--- src/rtl/data_cache.sv ---
// Direct-mapped, write-back, write-allocate data cache with 4-word lines.
// Serves single-word reads and writes from the pipeline's MEM stage and
// stalls the core on a miss. Lines are fetched from and evicted to a slow
// line-wide memory using a level request plus ready handshake.
module data_cache #(
  parameter int NUM_LINES = 8
) (
  input  logic         clk,
  input  logic         rst_n,
  input  logic         proc_read,
  input  logic         proc_write,
  input  logic [29:0]  proc_addr,
  input  logic [31:0]  proc_wdata,
  output logic         proc_stall,
  output logic [31:0]  proc_rdata,
  output logic         mem_read,
  output logic         mem_write,
  output logic [27:0]  mem_addr,
  output logic [127:0] mem_wdata,
  input  logic [127:0] mem_rdata,
  input  logic         mem_ready
);

  localparam int INDEX_W = $clog2(NUM_LINES);
  localparam int TAG_W   = 28 - INDEX_W;

  typedef enum logic [1:0] {
    IDLE,
    WRITEBACK,
    ALLOCATE
  } state_t;

  state_t state;

  // Line storage is kept packed so that a whole-array clear is one assignment
  // and word selection within a line is a plain index.
  logic [NUM_LINES-1:0]             valid;
  logic [NUM_LINES-1:0]             dirty;
  logic [NUM_LINES-1:0][TAG_W-1:0]  tags;
  logic [NUM_LINES-1:0][3:0][31:0]  lines;

  logic               req;
  logic               hit;
  logic [INDEX_W-1:0] index;
  logic [TAG_W-1:0]   addr_tag;
  logic [1:0]         offset;

  assign req      = proc_read | proc_write;
  assign index    = proc_addr[INDEX_W+1:2];
  assign addr_tag = proc_addr[29:INDEX_W+2];
  assign offset   = proc_addr[1:0];
  assign hit      = req & valid[index] & (tags[index] == addr_tag);

  // The core is frozen whenever a line transfer is in flight or the current
  // request cannot be served from the array this cycle.
  assign proc_stall = (state != IDLE) | (req & ~hit);

  // Read data is an ungated array lookup so read hits complete with zero latency.
  assign proc_rdata = lines[index][offset];

  // Miss handling FSM: evict a dirty victim, fetch the requested line, then
  // let the held request hit in IDLE; also performs write hits in place.
  always_ff @(posedge clk or negedge rst_n) begin
    if (!rst_n) begin
      state     <= IDLE;
      mem_read  <= 1'b0;
      mem_write <= 1'b0;
      mem_addr  <= '0;
      mem_wdata <= '0;
      valid     <= '0;
      dirty     <= '0;
      tags      <= '0;
      lines     <= '0;
    end else begin
      case (state)
        IDLE: begin
          if (req) begin
            if (hit) begin
              if (proc_write) begin
                lines[index][offset] <= proc_wdata;
                dirty[index]         <= 1'b1;
              end
            end else if (valid[index] && dirty[index]) begin
              state     <= WRITEBACK;
              mem_write <= 1'b1;
              mem_addr  <= {tags[index], index};
              mem_wdata <= lines[index];
            end else begin
              state    <= ALLOCATE;
              mem_read <= 1'b1;
              mem_addr <= proc_addr[29:2];
            end
          end
        end
        WRITEBACK: begin
          if (mem_ready) begin
            state     <= ALLOCATE;
            mem_write <= 1'b0;
            mem_read  <= 1'b1;
            mem_addr  <= proc_addr[29:2];
          end
        end
        ALLOCATE: begin
          if (mem_ready) begin
            state        <= IDLE;
            mem_read     <= 1'b0;
            lines[index] <= mem_rdata;
            tags[index]  <= addr_tag;
            valid[index] <= 1'b1;
            dirty[index] <= 1'b0;
          end
        end
        default: state <= IDLE;
      endcase
    end
  end

endmodule

--- config.mk ---
export PLATFORM = asap7
export DESIGN_NAME = data_cache
export DESIGN_NICKNAME = d
export VERILOG_FILES = /design/src/rtl/data_cache.sv
export SDC_FILE = /design/constraint.sdc
export NUM_CORES = 2
export LEC_CHECK = 0
export BUFFER_PORTS_ARGS = -buffer_cell BUFx2_ASAP7_75t_R
export CORE_ASPECT_RATIO = 0.9
export CORE_MARGIN = 3
export CORE_UTILIZATION = 45
export CORNER = TC
export CTS_BUF_LIST = BUFx8_ASAP7_75t_R BUFx16f_ASAP7_75t_R
export DETAILED_ROUTE_END_ITERATION = 10
export GPL_TIMING_DRIVEN = 0
export PLACE_DENSITY = 0.73
export SLEW_MARGIN = 5
export SYNTH_ARGS = -nofsm -noshare
export SYNTH_HDL_FRONTEND = slang
export SYNTH_SLANG_ARGS = --single-unit
--- constraint.sdc ---
# times in ps, capacitances in fF
create_clock -name clk -period 900 [get_ports clk]
set_input_delay 45 -clock clk [delete_from_list [all_inputs] [get_ports clk]]
set_output_delay 45 -clock clk [all_outputs]
set_load 10 [all_outputs]
### Word level (Yosys, flattened, before mapping)

Cells that the tools add are included.

* flip-flop bits (word level): 1400
* input bits: 195
* logic and storage cells: 141

* reductions and logical operators: 15
* magnitude comparators: 4
* multiplexer cells: 54
* equality and inequality tests: 11
* bitwise gates (word level): 10

Operator list (count)
* 1024-bit two-way mux: 4
* 1024-bit bitwise mux: 2
* 1024-bit one-hot mux with 2 select lines: 1
* 128-bit demux with 3-bit select: 2
* 128-bit binary-select mux with 3-bit select: 1
* 128-bit two-way mux: 3
* 200-bit bitwise mux: 1
* 28-bit two-way mux: 4
* 25-bit binary-select mux with 3-bit select: 1
* 25-bit demux with 3-bit select: 1
* 32-bit binary-select mux with 2-bit select: 1
* 32-bit demux with 2-bit select: 1
* 32-bit two-way mux: 2
* 28-bit one-hot mux with 2 select lines: 1
* 25-bit two-way mux: 2
* 8-bit two-way mux: 4
* 25-bit == test: 1
* 2-bit != test (second input constant): 8
* 8-bit bitwise OR: 2
* 8-bit one-hot mux with 2 select lines: 1
* 4-bit AND reduction: 3
* 1-bit two-way mux: 11
* 2-bit two-way mux: 5
* 5-bit AND reduction: 2
* other kinds (22): 30

### Longest topological paths before layout

* depth after elaboration: 11
* mapped depth: 16
* gate-level depth less buffers: 9

### Worst setup path after synthesis

OpenSTA, ideal clock, no wires.

* path type: input to output
* start: input port proc_addr[2]
* end: output port proc_stall
* buffers on the path: 6
* data required time: 855.0 ps
* slack: 415.4 ps
* arrival: 439.6 ps
* cell stages on the path: 13
* path through: BUFx6f BUFx6f BUFx6f OA211x2 OR3x1 AO33x2 AOI221x1 AND5x1 AND4x1 BUFx3 BUFx3 BUFx3 OAI21x1

* word-level cells in the longest chain between the ends: 7

RTL lines
* from (decl): line 12 `input logic [29:0] proc_addr,`
* 25-bit binary-select mux with 3-bit select or 1-bit binary-select mux with 3-bit select (tied branches): line 52 `assign hit = req & valid[index] & (tags[index] == addr_tag);`
* 25-bit two-way mux (not written as such) or 1-bit two-way mux (tied branches): line 52
* 25-bit == test or 1-bit AND (tied branches): line 52
* 1-bit AND (*): line 52
* 1-bit NOT (no source line) (*)
* 1-bit AND (*): line 56 `assign proc_stall = (state != IDLE) | (req & ~hit);`
* 1-bit bitwise OR (*): line 56
* to (decl): line 14 `output logic proc_stall,`

Mark *: on every way between the ends. The rest lies on a longest branch, timed or not. The select of a mux whose other input is x is not followed.

### Final worst setup path

* start: input port proc_addr[2]
* end: output port proc_rdata[30]

* word-level cells in the longest chain between the ends: 4

RTL lines
* 128-bit binary-select mux with 3-bit select: line 59 `assign proc_rdata = lines[index][offset];`
* 128-bit two-way mux (not written as such): line 59
* 32-bit binary-select mux with 2-bit select: line 59
* 32-bit two-way mux (not written as such): line 59
* to (decl): line 15 `output logic [31:0] proc_rdata,`

Every way passes these cells. The select of a mux whose other input is x is not followed.

==> reports/results.ini <==
[sta]
slew_headroom = 0.07242
tightest_slew_ps = 296.8
hold_viol_final = 0
finalCritPeriodShare = 0.8556
maxSlewViolCount = 0
rsz0062_at_grt = false
setup-violations-final = 0
fin_crit_ps = 770.0
whs_ps = 16.57
max_clock_freq_mhz = 1299
fin_worst_skew_ps = 20.16
fin_ws_ps = 130.0

[global_routing]
use_m4 = 0.1715
grt_max_degree = 101
use_m2 = 0.3639
grt_util_m3 = 0.3338
busiest_layer = M2
grt_pass1_wl_um = 76360
grt.total_usage = 0.1961
gr-total-overflow = 0
grt_pass1_vias = 93160

[layout]
mostFrequentLayoutCells = 1554 x BUFx2, 1400 x DFFASRHQNx1, 1400 x TIEHIx1
mostFrequentLayoutCell = BUFx2
final_nets = 10480
fill_cells = 13290
fin_cells = 10910
diodes = 0
drive_gt1_frac = 0.2757
area_growth_pct = 13.86

[logic_synthesis]
ys_ff_latch = 1400
synth_area_um2 = 1241
yosysWarnings = 1
ys_types = 43
avgSynthCellArea_um2 = 0.1538
yosysSeqAreaShare = 0.4277
postSynthCellCount = 8068

[worst_setup_path]
worstPathArrival_ps = 725
reg2reg_depth = 12
setup.worst_path.start_class = input port
cp.required_ps = 855
r2r_end = mem_wdata[26]
crit_type = in -> out
reg2reg_from = tags[198]
crit_fanout = 10
end_kind = output port
reg2reg_slack_ps = 343

[detailed_routing]
drtAntennaViolNets = 0
drt_wl_total_um = 59410
wire_per_inst_um = 5.448
dr.pass1.iters = 8
drc = 0
vias_per_cell = 10.77
initialDrtViolationCount = 5159
vias = 117500

[pwr]
finalPower_mw = 9.361
power_density_nw_per_um2 = 6626
p_leak_nw = 1042
ir_drop_v = 0.004140

[place]
dp_hpwl_um = 43590
gp_congestion = 0.7630
io_buffers = 371
dp_cells = 10410
pre_cts_slack_ps = 181.9

[cts]
cts_buffer_depth = 3
clk_latency_ps = 111
clk_pin_slew_worst_paths_ps = 19
cts_buffers = 81
cts-htree-levels = 3
cts_resized = 0
cts_hold_buf = 347
cts_tree = done
cts_setup_buffers = 0
numClockSinks = 1400
root_buffer = BUFx16f

[outcome]
outcome = finished clean

[hold_path]
hp-class = in -> reg
hp-start = mem_rdata[85]
min_to = lines[213]
whs_path_depth = 5

[run]
drv_cap = 0

[die]
core-area_um2 = 2732
initial_utilization = 0.4542
io_pins = 386
die_w_um = 61.35
dieHeight_um = 55.82
placement_rows = 183
dieArea_um2 = 3424

[synthesized netlist by cell type, drive strengths merged]
cell	number	area share
INV	298	0.011
AO222	1	0.00014
AO32	1004	0.094
NAND2	138	0.0098
AOI22	1019	0.12
OAI21	17	0.0016
AND5	4	0.00038
DFFASRHQN	1400	0.43
OA21	165	0.014
OAI22	80	0.0094
OA211	109	0.010
TIEHI	1	0.000035
AO21	372	0.026
AND3	114	0.0080
AO221	1	0.00012
NOR2	1234	0.087
AO33	7	0.00082
OA222	6	0.00085
AND2	84	0.0059
BUF	1107	0.079
AOI21	81	0.0076
OR5	3	0.00028
AOI221	25	0.0041
AOI211	9	0.0013
AO211	6	0.0011
OA33	7	0.00082
NAND3	32	0.0041
AND4	113	0.0093
OR2	39	0.0027
OR4	22	0.0018
AO31	1	0.00019
OA22	425	0.050
XNOR2	12	0.0016
OA221	2	0.00038
OR3	130	0.0092
[worst max-delay path by stage]
stage | startpoint | endpoint | slack [ps]
CTS | proc_addr[2] | proc_rdata[29] | 179
finish | proc_addr[2] | proc_rdata[30] | 130
global placement | rst_n | lines[615] | -1913
floorplan | proc_addr[2] | proc_stall | 415
global route | proc_addr[2] | proc_rdata[29] | 154
detailed placement | proc_addr[2] | proc_rdata[29] | 182
[final cells by class]
class	count	area, µm²	share of cell area
multi-input cells	5262	598.9	0.4239
flip-flops and latches	1400	530.7	0.3756
plain buffers	1107	98.05	0.06940
tie cells	1400	61.24	0.04334
repair buffers	736	60.32	0.04269
clock buffers	93	28.23	0.01998
well taps	551	16.07	0.01137
inverters	298	13.08	0.009257
clock inverters	58	6.197	0.004386
[kinds of logic after synthesis]
family	Yosys count	share of synthesized area
and+or+nand+nor	1913	0.1386
AOI/OAI and AO/OA	3337	0.3425
xor gates and xnor gates	12	0.001563
other	1	0.00003525
buffers and inverters	1405	0.08956
DFF	1400	0.4277
[layer usage]
layer  up-vias  wire, µm
M1       33580         -
M2       61510     13520
M3       18140     23790
M4        3638     15360
M5         582      6060
M6          17       662
M7           -         6
[report_power, final]
group	total [mW]	leakage, nW	switching (mW)	internal, mW
Clock	1.44	50.5	0.746	0.699
Sequential	4.05	263	0.780	3.27
Combinational	3.87	728	2.42	1.45
Total	9.36	1040	3.94	5.42
[flip-flops by register name, indices dropped and copies added, names as in the netlist]
signal and cells:
tags 200, mem_wdata 128, state 2, lines 1024
mem_read 1, mem_addr 28, valid 8, mem_write 1
dirty 8
[worst max-delay path: stages]
cell and delay (ps):
BUFx2 21, BUFx6f 25, BUFx6f 26, BUFx3 36
BUFx3 37, BUFx3 35, NAND2x1 57, BUFx2 61
BUFx2 68, BUFx2 72, OAI22x1 27, OR4x1 55
AO21x1 39, AO21x1 41, BUFx2 46
[per-stage QoR]
step	util	instance area [µm²]	setup TNS (ps)
3_5_place_dp	0.4953	1353	0
5_1_grt	0.5171	1413	0
4_1_cts	0.5171	1413	0
3_3_place_gp	0.4923	1345	-2497480
2_1_floorplan	-	1302	0
6_report	0.5171	1413	0
No activity file was read; power rests on OpenSTA's default activity.
